### config.mk
export PLATFORM = asap7
export DESIGN_NAME = req_source_decoder
export DESIGN_NICKNAME = d
export VERILOG_FILES = /design/src/rtl/req_dec_pkg.sv /design/src/rtl/req_pick.sv /design/src/rtl/req_source_decoder.sv
export SDC_FILE = /design/constraint.sdc
export NUM_CORES = 1
export LEC_CHECK = 0
export ABC_AREA = 1
export BUFFER_PORTS_ARGS = -buffer_cell BUFx2_ASAP7_75t_R
export CORE_MARGIN = 2.5
export CORE_UTILIZATION = 53
export CORNER = BC
export DETAILED_ROUTE_END_ITERATION = 8
export GPL_TIMING_DRIVEN = 1
export HOLD_SLACK_MARGIN = 8.0
export PLACE_DENSITY = 0.78
export SYNTH_ARGS = -nofsm -noshare
export SYNTH_HDL_FRONTEND = slang
export SYNTH_SLANG_ARGS = --single-unit
### constraint.sdc
# times in ps, capacitances in fF
create_clock -name clk -period 160 [get_ports clk]
set_input_delay 16 -clock clk [delete_from_list [all_inputs] [get_ports clk]]
set_output_delay 16 -clock clk [all_outputs]
set_load 5 [all_outputs]
### src/rtl/req_dec_pkg.sv
// Shared types and defaults for the request source decoder.
// Optional feature macro used by the decoder: ROUND_ROBIN_EN.
package req_dec_pkg;

   // Default number of request sources on the wired-OR line.
   localparam int REQ_DEC_N_DEFAULT = 4;

   // Handshake FSM state. It is kept as a plain vector with named constants
   // so that it matches the older blocks that compare state encodings directly.
   typedef logic [0:0] state_t;

   localparam state_t IDLE  = 1'b0;
   localparam state_t OFFER = 1'b1;

endpackage : req_dec_pkg

### src/rtl/req_pick.sv
// Combinational picker: finds the first set bit of a pending vector,
// searching upward from a start position and wrapping from N-1 back to 0.
// A start of zero gives plain lowest-index-wins priority.
module req_pick #(
   parameter  int N    = 4,
   localparam int IDXW = $clog2(N)
) (
   input  logic [N-1:0]    pending,
   input  logic [IDXW-1:0] start,
   output logic            found,
   output logic [IDXW-1:0] idx
);

   logic [N-1:0] upper_mask;
   logic [N-1:0] masked;

   // Index of the lowest set bit, or zero when nothing is set.
   function automatic logic [IDXW-1:0] lowest_set(input logic [N-1:0] v);
      logic [IDXW-1:0] r;
      r = '0;
      for (int i = N - 1; i >= 0; i--) begin
         if (v[i]) begin
            r = IDXW'(i);
         end
      end
      return r;
   endfunction

   // Keep only the bits at or above the start position; if none of those
   // are pending, the search wraps and takes the lowest pending bit overall.
   always_comb begin
      // NOTE: every output of a combinational block gets a default at the top,
      // so no path leaves it unassigned and no latch is inferred.
      upper_mask = '0;
      for (int i = 0; i < N; i++) begin
         upper_mask[i] = (IDXW'(i) >= start);
      end
      masked = pending & upper_mask;
      found  = |pending;
      idx    = (|masked) ? lowest_set(masked) : lowest_set(pending);
   end

endmodule : req_pick

### src/rtl/req_source_decoder.sv
// Request source decoder: recovers which of N sources raised the wired-OR
// request line. Rising edges are captured per source into a pending register,
// and source indices are handed one at a time to a consumer over valid/ready.
// Define ROUND_ROBIN_EN for a rotating pick; otherwise the lowest index wins.
module req_source_decoder
   import req_dec_pkg::*;
#(
   parameter  int N    = REQ_DEC_N_DEFAULT,
   localparam int IDXW = $clog2(N)
) (
   input  logic            clk,
   input  logic            rst,
   input  logic [N-1:0]    req,
   output logic            any_pending,
   output logic            out_valid,
   output logic [IDXW-1:0] out_idx,
   input  logic            out_ready,
   output logic            ovf
);

   logic [N-1:0]    req_q;
   logic [N-1:0]    pending;
   logic [N-1:0]    rise;
   logic [N-1:0]    clr;
   state_t          state;
   logic            xfer;
   logic [IDXW-1:0] pick_start;
   logic            pick_found;
   logic [IDXW-1:0] pick_idx;

   // The offer is a direct decode of the FSM state; a transfer is the cycle
   // in which the consumer accepts it. Ready while idle is ignored.
   assign out_valid   = (state == OFFER);
   assign xfer        = out_valid & out_ready;
   assign rise        = req & ~req_q;
   assign any_pending = |pending;

   // One-hot clear mask for the bit being handed over this cycle.
   always_comb begin
      clr = '0;
      if (xfer) begin
         clr[out_idx] = 1'b1;
      end
   end

   // Edge capture and pending bookkeeping. A new edge on a bit that is being
   // cleared in the same cycle keeps it pending (set wins) and is not an
   // overflow; a new edge on a bit still pending raises the sticky ovf.
   always_ff @(posedge clk) begin
      if (rst) begin
         req_q   <= '0;
         pending <= '0;
         ovf     <= 1'b0;
      end else begin
         // NOTE: clocked state uses non-blocking assignments so every register
         // here samples the pre-edge values, independent of statement order.
         req_q   <= req;
         pending <= (pending & ~clr) | rise;
         if (|(rise & pending & ~clr)) begin
            ovf <= 1'b1;
         end
      end
   end

   // Handshake FSM: latch the picked index on entry to OFFER and hold it
   // until accepted, then spend one idle cycle before the next pick.
   always_ff @(posedge clk) begin
      if (rst) begin
         state   <= IDLE;
         out_idx <= '0;
      end else begin
         case (state)
            IDLE: begin
               if (pick_found) begin
                  out_idx <= pick_idx;
                  state   <= OFFER;
               end
            end
            OFFER: begin
               if (out_ready) begin
                  state <= IDLE;
               end
            end
            default: begin
               state <= IDLE;
            end
         endcase
      end
   end

`ifdef ROUND_ROBIN_EN
   logic [IDXW-1:0] rr_ptr;

   // Rotate the search start to just past the index that was consumed.
   always_ff @(posedge clk) begin
      if (rst) begin
         rr_ptr <= '0;
      end else if (xfer) begin
         rr_ptr <= (out_idx == IDXW'(N - 1)) ? '0 : out_idx + 1'b1;
      end
   end

   assign pick_start = rr_ptr;
`else
   assign pick_start = '0;
`endif

   req_pick #(
      .N (N)
   ) u_pick (
      .pending (pending),
      .start   (pick_start),
      .found   (pick_found),
      .idx     (pick_idx)
   );

endmodule : req_source_decoder

-- Word level (Yosys, flattened, before mapping)
Index checks and enable logic that the tools add are counted.
- register bits: 12
- output and inout bits: 5
- order comparisons: 2
- reduce and logical (&&, ||, !) cells: 4
- mux-type cells: 10
- bitwise gates (word level): 9
- operators by type and width (operator ; number):
    $and 4x4->4 ; 4
    $mux 2 ; 4
    $not 4->4 ; 2
    $reduce_or 4->1 ; 2
    $mux 4 ; 1
    $or 4x4->4 ; 1
    $lt 2x3->1 const B ; 1
    $mux 1 ; 3
    $demux 1 s2 ; 1
    $ge 2x1->1 const B ; 1
    $pmux 1 s2 ; 1
    $reduce_and 2->1 ; 1
    $and 1x1->1 ; 1
    $logic_and 1x1->1 ; 1
    $not 1->1 ; 1

-- Logic depth before layout (Yosys ltp)
Gate-level depths: netlist (run 1).
- word-level depth: 8
- mapped depth: 6
- depth with buffers taken out: 6

-- By module
Synthesis (run 1) repeated with hierarchy kept, for this count alone.
- cell total of the unflattened synthesis: 84
- area total of the unflattened synthesis: 10.366 sq um
- modules (own cells, without submodules) (module ; times used ; sequential area each (sq um) ; area an instance (sq um) ; cells each):
    req_source_decoder ; 1 ; 3.499 ; 8.194 ; 64
    req_pick ; 1 ; 0.000 ; 2.172 ; 20

-- Least setup slack after synthesis (run 1)
Ideal clock, no wire load.
- kind: register -> register
- start point: register out_idx[1]
- end point: register ovf
- period minus slack after synthesis: 134.4 ps
- arrival time: 119.0 ps
- required time: 144.6 ps
- buffers on the path: 0
- setup time: 15.4 ps
- stages on the path, launching flop included: 7
- setup slack: 25.6 ps
- cells stage by stage: DFFHQNx1 -> INVx3 -> NAND2x1 -> NOR2x1 -> NOR2x1 -> NOR2x1 -> AOI21x1
- word-level cells in the longest chain between the ends: 8
- elaborated cells on any way between the ends: 9
- RTL lines (what ; RTL line ; source):
    from (decl) ; req_source_decoder.sv:16 ; output logic [IDXW-1:0] out_idx,
    from (signal assigned) ; req_source_decoder.sv:75 ; out_idx <= pick_idx;
    $lt 2x3->1 (not written as such) / $ge 2x1->1 (equally long branches) ; req_source_decoder.sv:42 ; clr[out_idx] = 1'b1;
    $logic_and 1x1->1 (not written as such) ; req_source_decoder.sv:42 ;
    $mux 1 (not written as such) ; req_source_decoder.sv:42 ;
    $demux 1 s2 * ; req_source_decoder.sv:42 ;
    $mux 4 * ; req_source_decoder.sv:41 ; if (xfer) begin
    $not 4->4 * ; req_source_decoder.sv:59 ; if (|(rise & pending & ~clr)) begin
    $and 4x4->4 * ; req_source_decoder.sv:59 ;
    $reduce_or 4->1 * ; req_source_decoder.sv:59 ;
    to (signal assigned) ; req_source_decoder.sv:53 ; ovf <= 1'b0;
    to (signal assigned) ; req_source_decoder.sv:60 ; ovf <= 1'b1;
    to (decl) ; req_source_decoder.sv:18 ; output logic ovf
Mark *: on every way between the ends. The rest lies on a longest branch, timed or not.
A chain may end at the register's enable or synchronous reset.

-- Worst setup path in the final report (run 1)
- start point: register pending[1]
- end point: output any_pending
- word-level cells in the longest chain between the ends: 1
- RTL lines (what ; RTL line ; source):
    from (decl) ; req_source_decoder.sv:22 ; logic [N-1:0] pending;
    from (signal assigned) ; req_source_decoder.sv:58 ; pending <= (pending & ~clr) | rise;
    $reduce_or 4->1 ; req_source_decoder.sv:36 ; assign any_pending = |pending;
    to (decl) ; req_source_decoder.sv:14 ; output logic any_pending,
No other way between the ends.

==> results of run 1 <==
==> repair_timing <==
| item | CTS | global route |
|---|---|---|
| hold buffers | 9 | 0 |
| setup endpoints to repair | 0 | 0 |
| hold endpoints to repair | 5 | 0 |
==> placed cells by master (no fill, tap or decap), drive strengths merged <==
cell type and instances:
NOR2 13, OA21 4, AND2 10, BUF 24, AOI21 3, AO21 1
INV 9, NAND3 1, DFFHQN 12, OAI21 3, OA211 2, NAND2 10
==> worst max-delay path by stage <==
stage,startpoint,endpoint,cells after the start
floorplan,out_idx[1],ovf,6
global placement,out_idx[1],ovf,6
detailed placement,out_idx[1],ovf,6
CTS,pending[1],any_pending,3
global route,pending[1],any_pending,3
finish,pending[1],any_pending,3
==> per-layer routing <==
metal,share of wire (%),up-vias,track usage (%)
M1,-,258,-
M2,42,270,5.015
M3,43,23,4.144
M4,11,10,1.850
M5,3.5,0,1.195
M6,0,0,0
M7,0,-,0
==> per-stage QoR <==
step           hold slack (ps)  total power, uW  setup WS [ps]  util, %  cells
2_1_floorplan            10.73            195.2          25.59        -     69
3_3_place_gp             24.69            209.9          29.47    68.10    107
3_5_place_dp             24.88            210.0          27.83    68.10    107
4_1_cts                  10.42            292.1          8.539    74.76    120
5_1_grt                  8.512            300.4          2.784    74.76    120
6_report                 10.15            290.7          8.510    74.76    120
==> flip-flops by register name, summed over array words and instances, names as in the netlist <==
register,count
out_idx,2
req_q,4
pending,4
out_valid,1
ovf,1
==> critical path, delay by kind of cell (launching register included) <==
family                 cells  cell delay, ps
AND/OR/NAND/NOR            2              35
buffers and inverters      1              21
flip-flops                 1              47
==> kinds of logic after synthesis <==
logic type / Yosys count / share of synthesized area [%]
flops: 12 / 40.68
buf+inv: 10 / 6.610
compound gates: 13 / 16.61
simple gates: 34 / 36.10
==> final cells by class <==
class / count / area (um2)
multi-input combinational: 47 / 4.534
sequential: 12 / 3.499
tap: 28 / 0.8165
timing repair buffer: 20 / 1.458
clock buffer: 4 / 0.3353
fill: 79 / 3.762
inverter: 9 / 0.4957
==> power by group through the flow <==
stage | combinational, uW | clock [uW] | sequential [uW]
floorplan | 58.4 | 0 | 137
global placement | 72.4 | 0 | 138
detailed placement | 72.3 | 0 | 138
CTS | 77.1 | 81.0 | 134
global route | 79.7 | 86.1 | 134
finish | 76.4 | 80.5 | 134
==> summary.md, run 1 <==
| Metric | Value |
|---|---|
| Leakage | 0.006499 uW |
| GRT Util Overall | 2.462% |
| Clock Power Share | 27.7% |
| Wire length on M3 | 61 um |
| Total negative setup slack | 0 ps |
| Sequential share of power | 46.0% |
| Skew final | 1.966 ps |
| Crit Path Class | flop to primary output |
| DRT antenna net count | 0 |
| Arrival time at the worst endpoint | 135 ps |
| Top post-synthesis cells by area | DFFHQNx1, NOR2x1, AND2x2 |
| Hold path endpoint | req_q[1] |
| CTS Root Buffer Type | BUFx2 |
| Hold depth | 3 |
| Net Switching | 93.16 uW |
| Worst-Margin Slew | 55.50 ps |
| Max-cap violation count | 0 |
| Logic gate share of total power | 26.3% |
| # clock sinks | 12 |
| Placed cell area | 10.15 um2 |
| Crit-path slowest cell | DFFHQNx1 |
| Clk slew on worst S/H paths | 18 ps |
| IO Pins | 12 |
| Highest cell delay on the worst timing path | 47 ps |
| Post-synthesis sequential area ratio | 40.68% |
| Fin. max-slew vios | 0 |
| Pwr Density | 26,100 nW/um2 |
| Post-route cell area | 11.14 um2 |
| Worst r2r dst | ovf |
| Vias | 561 |
| Ys flop type | DFFHQNx1 |
| Row count | 14 |
| Syn nets | 76 |
| Diodes inserted | 0 |
| Drt total wl | 142 um |
| Worst hold path type | primary input to flop |
| Die W | 9.028 um |
| GRT overflow | 0 |
| Min Tclk post-route | 151.5 ps |
| FF-to-FF path depth | 6 |
| Worst slew margin | 82.66% |
| Placed wire-length estimate | 114.5 um |
| Share of layout cells above drive strength 1 | 47.83% |
| Max clock buf depth | 2 |
| Crit. End Element | primary output |
| Final period utilization | 94.68% |
| Synth-to-Final Area Change | 29.49% |
| CTS tree | done |
| Height of the die | 9.028 um |
| Pre-antenna DRT Iters | 4 |
| CP required | 144 ps |
| Max FO, Critical Path | 4 |
| Flop2flop setup slack | 32 ps |
| CP startpoint kind | flop |
| H-tree levels | 1 |
| Vias/cell | 4.675 |
| Post-synth ARST share | 0% |
| Postcts setup bufs | 0 |
| Commonest cells post-synth | NOR2x1, DFFHQNx1, AND2x2, NAND2x1, INVx1 |
| Post-CTS sizing | 0 |
| Post-synth top area cell | DFFHQNx1 |
| Num CTS Buffers | 3 |
| Worst hold path startpoint | req[1] |
| Synth unique cells | 16 |
| RSZ-0062 raised after global routing | no |
| Per-cell routed wire length | 1.183 um |
| Fin. Hold Viols | 0 |
| Yosys top cell area share | 40.68% |
| DRC errors left | 0 |
| Die area | 81.50 um2 |
| Number of DRC markers in iteration 0 | 32 |
| Ys Warns | 1 |
| Synthesized instance count | 69 |
| Routed M2 length | 60 um |
| Cell with the most instances after synthesis | NOR2x1 |
| Int Power | 197.5 uW |
| Routed wl M4 | 15 um |
| Peak supply drop | 6.044 mV |
| Fmax | 6601 MHz |
| Initial Util | 57.73% |
| First-pass GRT wire length | 246 um |
| R2R Path Start | out_idx[1] |
| Nets | 100 |
| Cell Chain, Critical Path | AND2x2 -> NAND2x1 -> BUFx2 |
| Core area | 14.90 um2 |
| Placer Congestion | 0.4694 |
| Mapped Avg Cell Area | 0.1247 um2 |
| Outcome | complete, no violations |
| Setup violators final | 0 |
| Largest net degree at the start of global routing | 12 |
| Synthesized area | 8.602 um2 |
| Switching Share | 32.05% |
| Vias in the first global route | 564 |
| Yosys reg bits | 12 |
| I/O Buffers | 11 |
| Clk Latency, worst-skew pair | 31 ps |
Note: power is estimated with default switching activity, not from simulation.
==> run 2, diff against run 1 <==
--- a/config.mk
+++ b/config.mk
@@ -6,14 +6,14 @@
 export NUM_CORES = 1
 export LEC_CHECK = 0
 export ABC_AREA = 1
-export BUFFER_PORTS_ARGS = -buffer_cell BUFx2_ASAP7_75t_R
-export CORE_MARGIN = 2.5
-export CORE_UTILIZATION = 53
+export CORE_AREA = 2.5 2.5 6.6 6.8
 export CORNER = BC
 export DETAILED_ROUTE_END_ITERATION = 8
+export DIE_AREA = 0 0 9.1 9.3
+export DONT_BUFFER_PORTS = 1
 export GPL_TIMING_DRIVEN = 1
 export HOLD_SLACK_MARGIN = 8.0
-export PLACE_DENSITY = 0.78
+export PLACE_DENSITY = 0.71
 export SYNTH_ARGS = -nofsm -noshare
 export SYNTH_HDL_FRONTEND = slang
 export SYNTH_SLANG_ARGS = --single-unit
==> run 2 against run 1 <==
  * Combinational power fell by 3.3%
  * Global-route usage is 0.083 points lower
  * Critical endpoint is now ovf
  * Highest routed layer unchanged
  * Sequential share of layout area increased by 0.59 points
  * Critical path depth grew 4
==> summary.md, run 2 (same netlist as run 1, synthesis figures left out) <==
| Metric | Value |
|---|---|
| Int Power | 196.0 uW (was 197.5 uW) |
| Arrival time at the worst endpoint | 173 ps (was 135 ps) |
| Max-cap violation count | 0 (unchanged) |
| Commonest non-fill, non-tap cell in the layout | BUFx2 (unchanged) |
| Switching Share | 31.69% (was 32.05%) |
| Post-route cell area | 10.94 um2 (was 11.14 um2) |
| Final WS setup | 12.41 ps (was 8.510 ps) |
| First-pass GRT wire length | 253 um (was 246 um) |
| Largest regs | pending x4, req_q x4, out_idx x2 (unchanged) |
| Logic gate share of total power | 25.7% (was 26.3%) |
| Row count | 15 (was 14) |
| Postcts setup bufs | 0 (unchanged) |
| Worst slew margin | 82.44% (was 82.66%) |
| R2R Path Start | out_idx[1] (unchanged) |
| Setup violators final | 0 (unchanged) |
| Clock Power Share | 27.6% (was 27.7%) |
| Most frequent cells in the layout | BUFx2, NOR2x1, DFFHQNx1, AND2x2, NAND2x1 (unchanged) |
| Total negative setup slack | 0 ps (unchanged) |
| Share of layout cells above drive strength 1 | 45.45% (was 47.83%) |
| Non-Filler Instances | 118 (was 120) |
| Pre-antenna DRT Iters | 3 (was 4) |
| Placer Congestion | 0.4595 (was 0.4694) |
| Diodes inserted | 0 (unchanged) |
| Fin. max-slew vios | 0 (unchanged) |
| Skew final | 2.074 ps (was 1.966 ps) |
| CP required | 185 ps (was 144 ps) |
| Num CTS Buffers | 3 (unchanged) |
| Max FO, Critical Path | 4 (unchanged) |
| Clk slew on worst S/H paths | 17 ps (was 18 ps) |
| CTS Root Buffer Type | BUFx2 (unchanged) |
| Max clock buf depth | 2 (unchanged) |
| Min Tclk post-route | 147.6 ps (was 151.5 ps) |
| Worst hold path type | primary input to flop (unchanged) |
| RSZ-0062 raised after global routing | no (unchanged) |
| Routed M2 length | 51 um (was 60 um) |
| FF-to-FF path depth | 7 (was 6) |
| Worst r2r dst | ovf (unchanged) |
| Vias | 556 (was 561) |
| Crit. End Element | flop (was primary output) |
| Flop2flop setup slack | 12 ps (was 32 ps) |
| Leakage | 0.006379 uW (was 0.006499 uW) |
| Crit path launch | out_idx[1] (was pending[1]) |
| Number of DRC markers in iteration 0 | 3 (was 32) |
| I/O Buffers | 0 (was 11) |
| Top layer in use | M5 (unchanged) |
| Net Switching | 90.92 uW (was 93.16 uW) |
| Placed wire-length estimate | 113.2 um (was 114.5 um) |
| Critical path destination | ovf (was any_pending) |
| Die area | 84.63 um2 (was 81.50 um2) |
| Largest net degree at the start of global routing | 12 (unchanged) |
| Vias in the first global route | 611 (was 564) |
| Synth-to-Final Area Change | 27.12% (was 29.49%) |
| Pwr Density | 26,240 nW/um2 (was 26,100 nW/um2) |
| # clock sinks | 12 (unchanged) |
| DRT antenna net count | 0 (unchanged) |
| CP startpoint kind | flop (unchanged) |
| DRC errors left | 0 (unchanged) |
| Crit Path Class | flop to flop (was flop to primary output) |
| CTS tree | done (unchanged) |
| Place WS | 19.66 ps (was 27.83 ps) |
| Drt total wl | 141 um (was 142 um) |
| GRT overflow | 0 (unchanged) |
| Routed wl M4 | 17 um (was 15 um) |
| Fmax | 6775 MHz (was 6601 MHz) |
| Nets | 96 (was 100) |
| IO Pins | 12 (unchanged) |
| DP Cell Count | 100 (was 107) |
| Sequential share of power | 46.6% (was 46.0%) |
| Per-cell routed wire length | 1.195 um (was 1.183 um) |
| Worst-Margin Slew | 56.18 ps (was 55.50 ps) |
| Clk Latency, worst-skew pair | 30 ps (was 31 ps) |
| Outcome | complete, no violations (unchanged) |
| Final period utilization | 92.25% (was 94.68%) |
| H-tree levels | 1 (unchanged) |
| Height of the die | 9.300 um (was 9.028 um) |
| Core area | 16.40 um2 (was 14.90 um2) |
| Fin. Hold Viols | 0 (unchanged) |
| Wire length on M3 | 59 um (was 61 um) |
| Peak supply drop | 5.831 mV (was 6.044 mV) |
| GRT Util Overall | 2.380% (was 2.462%) |
| Placed cell area | 9.579 um2 (was 10.15 um2) |
| Final hold slack | 7.608 ps (was 10.15 ps) |
| Initial Util | 52.44% (was 57.73%) |
| Die W | 9.100 um (was 9.028 um) |
| Vias/cell | 4.712 (was 4.675) |
run 2: cell count changes in the layout (fill, tap and decap cells not counted):
cell,before,now
BUFx2,23,17
BUFx3,0,2
run 2: timing repair:
| item | CTS | global route |
|---|---|---|
| hold buffers | 14 | 0 |
| gates resized for setup | 0 | 0 |
| hold endpoints to repair | 10 | 0 |
run 2: per-stage QoR:
step | total power [uW] | utilization [%]
final | 286.9 | 66.67
after global routing | 296.7 | 66.67
after CTS | 289.7 | 66.67
after detailed placement | 203.6 | 58.40
after global placement | 203.3 | 58.40
after floorplan | 195.2 | -
run 2: critical path, stage by stage, from the launching register on:
cell and delay [ps]:
DFFHQNx1 55, INVx3 17, NAND2x1 15, NOR2x1 13
NOR2x1 11, NOR2x1 10, AOI21x1 8, BUFx2 13
run 2: per-layer routing:
| layer | track usage [%] | vias to the layer above |
|---|---|---|
| M7 | 0 | - |
| M6 | 0 | 0 |
| M5 | 1.530 | 0 |
| M4 | 1.588 | 9 |
| M3 | 4.219 | 23 |
| M2 | 4.437 | 274 |
| M1 | - | 250 |
run 2: power by group through the flow:
stage / Sequential, uW / Clock, uW / Combinational [uW]
2_1_floorplan: 137 / 0 / 58.4
3_3_place_gp: 137 / 0 / 65.8
3_5_place_dp: 138 / 0 / 65.8
4_1_cts: 134 / 80.8 / 74.8
5_1_grt: 135 / 84.1 / 78.1
6_report: 134 / 79.2 / 73.9
run 2: worst min-delay path by stage:
| stage | slack [ps] | cells after the start | endpoint | startpoint |
|---|---|---|---|---|
| 6_report | 8 | 3 | out_idx[0] | rst |
| 3_3_place_gp | 11 | 1 | ovf | rst |
| 2_1_floorplan | 11 | 1 | ovf | rst |
| 3_5_place_dp | 11 | 1 | ovf | rst |
| 5_1_grt | 8 | 3 | req_q[0] | req[0] |
| 4_1_cts | 8 | 3 | req_q[0] | req[0] |
run 2: cell type report:
type | instances | area (um2)
fillers | 107 | 5.468
multi-input cells | 47 | 4.534
flip-flops and latches | 12 | 3.499
repair buffers | 16 | 1.196
well taps | 30 | 0.8748
inverters | 9 | 0.4957
clock buffers | 4 | 0.3353
==> run 3, diff against run 2 <==
--- a/config.mk
+++ b/config.mk
@@ -14,6 +14,7 @@
 export GPL_TIMING_DRIVEN = 1
 export HOLD_SLACK_MARGIN = 8.0
 export PLACE_DENSITY = 0.71
+export SETUP_SLACK_MARGIN = 15.0
 export SYNTH_ARGS = -nofsm -noshare
 export SYNTH_HDL_FRONTEND = slang
 export SYNTH_SLANG_ARGS = --single-unit
==> run 3 against run 2 <==
  * Clock power grew 0.8%
  * Flip-flop and latch count unchanged
  * Count of clock-buffer cells in the layout unchanged
  * Worst setup slack better by 7.2 ps
  * Critical path depth fell by 4
  * Worst hold slack gained 0.65 ps
  * Maximum frequency grew 5.1%
  * Die area is the same
  * Clock skew increased by 0.10 ps
  * Sequential share of layout area shrank 0.99 points
  * Via count is 4.5% higher
  * Largest power group unchanged
  * Highest routed layer unchanged
==> summary.md, run 3 (same netlist as run 1, synthesis figures left out) <==
| Metric | Value |
|---|---|
| Outcome | complete, no violations (unchanged) |
| H-tree levels | 1 (unchanged) |
| Pre-antenna DRT Iters | 3 (unchanged) |
| Non-Filler Instances | 122 (was 118) |
| Row count | 15 (unchanged) |
| GRT Util Overall | 2.446% (was 2.380%) |
| GRT overflow | 0 (unchanged) |
| Crit. End Element | primary output (was flop) |
| Peak supply drop | 5.952 mV (was 5.831 mV) |
| CTS Root Buffer Type | BUFx2 (unchanged) |
| DRC errors left | 0 (unchanged) |
| Arrival time at the worst endpoint | 124 ps (was 173 ps) |
| Most frequent cells in the layout | BUFx2, NOR2x1, DFFHQNx1, AND2x2, NAND2x1 (unchanged) |
| Leakage | 0.006742 uW (was 0.006379 uW) |
| Fmax | 7122 MHz (was 6775 MHz) |
| Crit-path slowest cell | DFFHQNx1 (unchanged) |
| CP delay by family, top | flip-flops (unchanged) |
| Die area | 84.63 um2 (unchanged) |
| Initial Util | 52.44% (unchanged) |
| Vias in the first global route | 628 (was 611) |
| Max-cap violation count | 0 (unchanged) |
| Worst-Margin Slew | 57.30 ps (was 56.18 ps) |
| Height of the die | 9.300 um (unchanged) |
| Buffer and inverter count on the worst path | 1 (was 2) |
| I/O Buffers | 0 (unchanged) |
| Setup violators final | 0 (unchanged) |
| Commonest non-fill, non-tap cell in the layout | BUFx2 (unchanged) |
| Diodes inserted | 0 (unchanged) |
| Final WS setup | 19.60 ps (was 12.41 ps) |
| Highest cell delay on the worst timing path | 42 ps (was 55 ps) |
| CP startpoint kind | flop (unchanged) |
| IO Pins | 12 (unchanged) |
| Core area | 16.40 um2 (unchanged) |
| RSZ-0062 raised after global routing | no (unchanged) |
| Max clock buf depth | 2 (unchanged) |
| Placed wire-length estimate | 113.2 um (unchanged) |
| Final period utilization | 87.75% (was 92.25%) |
| Largest net degree at the start of global routing | 12 (unchanged) |
| Clk Latency, worst-skew pair | 31 ps (was 30 ps) |
| Largest regs | pending x4, req_q x4, out_idx x2 (unchanged) |
| DP Cell Count | 100 (unchanged) |
| Skew final | 2.175 ps (was 2.074 ps) |
| Place WS | 19.66 ps (unchanged) |
| Area of all sequential standard cells | 3.499 um2 (unchanged) |
| Clk slew on worst S/H paths | 18 ps (was 17 ps) |
| CP required | 144 ps (was 185 ps) |
| # clock sinks | 12 (unchanged) |
| Total negative setup slack | 0 ps (unchanged) |
| Worst hold path type | primary input to flop (unchanged) |
| First-pass GRT wire length | 260 um (was 253 um) |
| Vias | 581 (was 556) |
| Number of DRC markers in iteration 0 | 4 (was 3) |
| Drt total wl | 147 um (was 141 um) |
| Cell Chain, Critical Path | AND2x2 -> NAND2x1 -> BUFx3 (was INVx3 -> NAND2x1 -> NOR2x1 -> NOR2x1 -> NOR2x1 -> AOI21x1 -> BUFx2) |
| Area of the multi-input gates | 4.534 um2 (unchanged) |
| Pwr Density | 25,860 nW/um2 (was 26,240 nW/um2) |
| DRT antenna net count | 0 (unchanged) |
| Vias/cell | 4.762 (was 4.712) |
| Worst slew margin | 82.09% (was 82.44%) |
| Nets | 100 (was 96) |
| Num CTS Buffers | 3 (unchanged) |
| CTS tree | done (unchanged) |
| Placer Congestion | 0.4595 (unchanged) |
| Die W | 9.100 um (unchanged) |
| Core Util, Final | 68.80% (was 66.67%) |
| Synth-to-Final Area Change | 31.19% (was 27.12%) |
| Share of layout cells above drive strength 1 | 47.83% (was 45.45%) |
| Crit Path Class | flop to primary output (was flop to flop) |
| Per-cell routed wire length | 1.205 um (was 1.195 um) |
| Min Tclk post-route | 140.4 ps (was 147.6 ps) |
| Fillers | 101 (was 107) |
| Fin. Hold Viols | 0 (unchanged) |
| Fin. max-slew vios | 0 (unchanged) |
| Max FO, Critical Path | 3 (was 4) |
-- run 3: cell count changes in the layout (fill, tap and decap cells not counted), sizes merged --
cell | before | now
BUF | 20 | 24
-- run 3: metal layers --
| layer | routed length (um) | share of wire (%) | track usage (%) |
|---|---|---|---|
| M7 | 0 | 0 | 0 |
| M6 | 0 | 0 | 0 |
| M5 | 11 | 7.5 | 1.434 |
| M4 | 16 | 11 | 1.588 |
| M3 | 64 | 44 | 4.469 |
| M2 | 55 | 37 | 4.565 |
-- run 3: worst register-to-register path: cells and delay by family, from the launching register on --
| kind | cells | stage delay, ps |
|---|---|---|
| AO/OA/AOI/OAI | 1 | 8 |
| buffers and inverters | 1 | 17 |
| AND/OR/NAND/NOR | 4 | 49 |
| flip-flops | 1 | 55 |
-- run 3: where the power goes --
group / switching, uW / leakage (uW) / internal, uW
clock network: 39.6 / 0.000217 / 40.2
registers: 8.94 / 0.00191 / 123
logic: 44.3 / 0.00461 / 35.3
total: 92.8 / 0.00674 / 199
-- run 3: area by class of cell --
class,count,share of cell area [%]
inverters,9,4.393
clock buffers,4,2.972
flip-flops and latches,12,31.01
multi-input cells,47,40.18
repair buffers,20,13.70
well taps,30,7.752
-- run 3: path summary, 6_finish.rpt --
kind                            cells past startpoint  slack (ps)          end        from
worst min-delay path                                3           8   out_idx[0]         rst
worst max-delay path                                3          20  any_pending  pending[3]
worst min register to register                      3          50          ovf         ovf
worst max register to register                      6          24          ovf  out_idx[1]
-- run 3: per-stage QoR --
step,total power [uW],hold WS (ps),cell area [um2]
2_1_floorplan,195.2,10.73,8.602
3_3_place_gp,203.3,11.08,9.579
3_5_place_dp,203.6,11.11,9.579
4_1_cts,291.7,8.252,11.11
5_1_grt,300.9,8.224,11.28
6_report,291.9,8.255,11.28
-- run 3: what timing repair did --
action / CTS / global route
endpoints found under the setup margin: 1 / 1
pin swaps: 0 / 1
resized for setup: 0 / 0
setup buffers: 2 / 2
gates cloned: 0 / 0
hold endpoints to repair: 10 / 0
hold buffers: 14 / 0
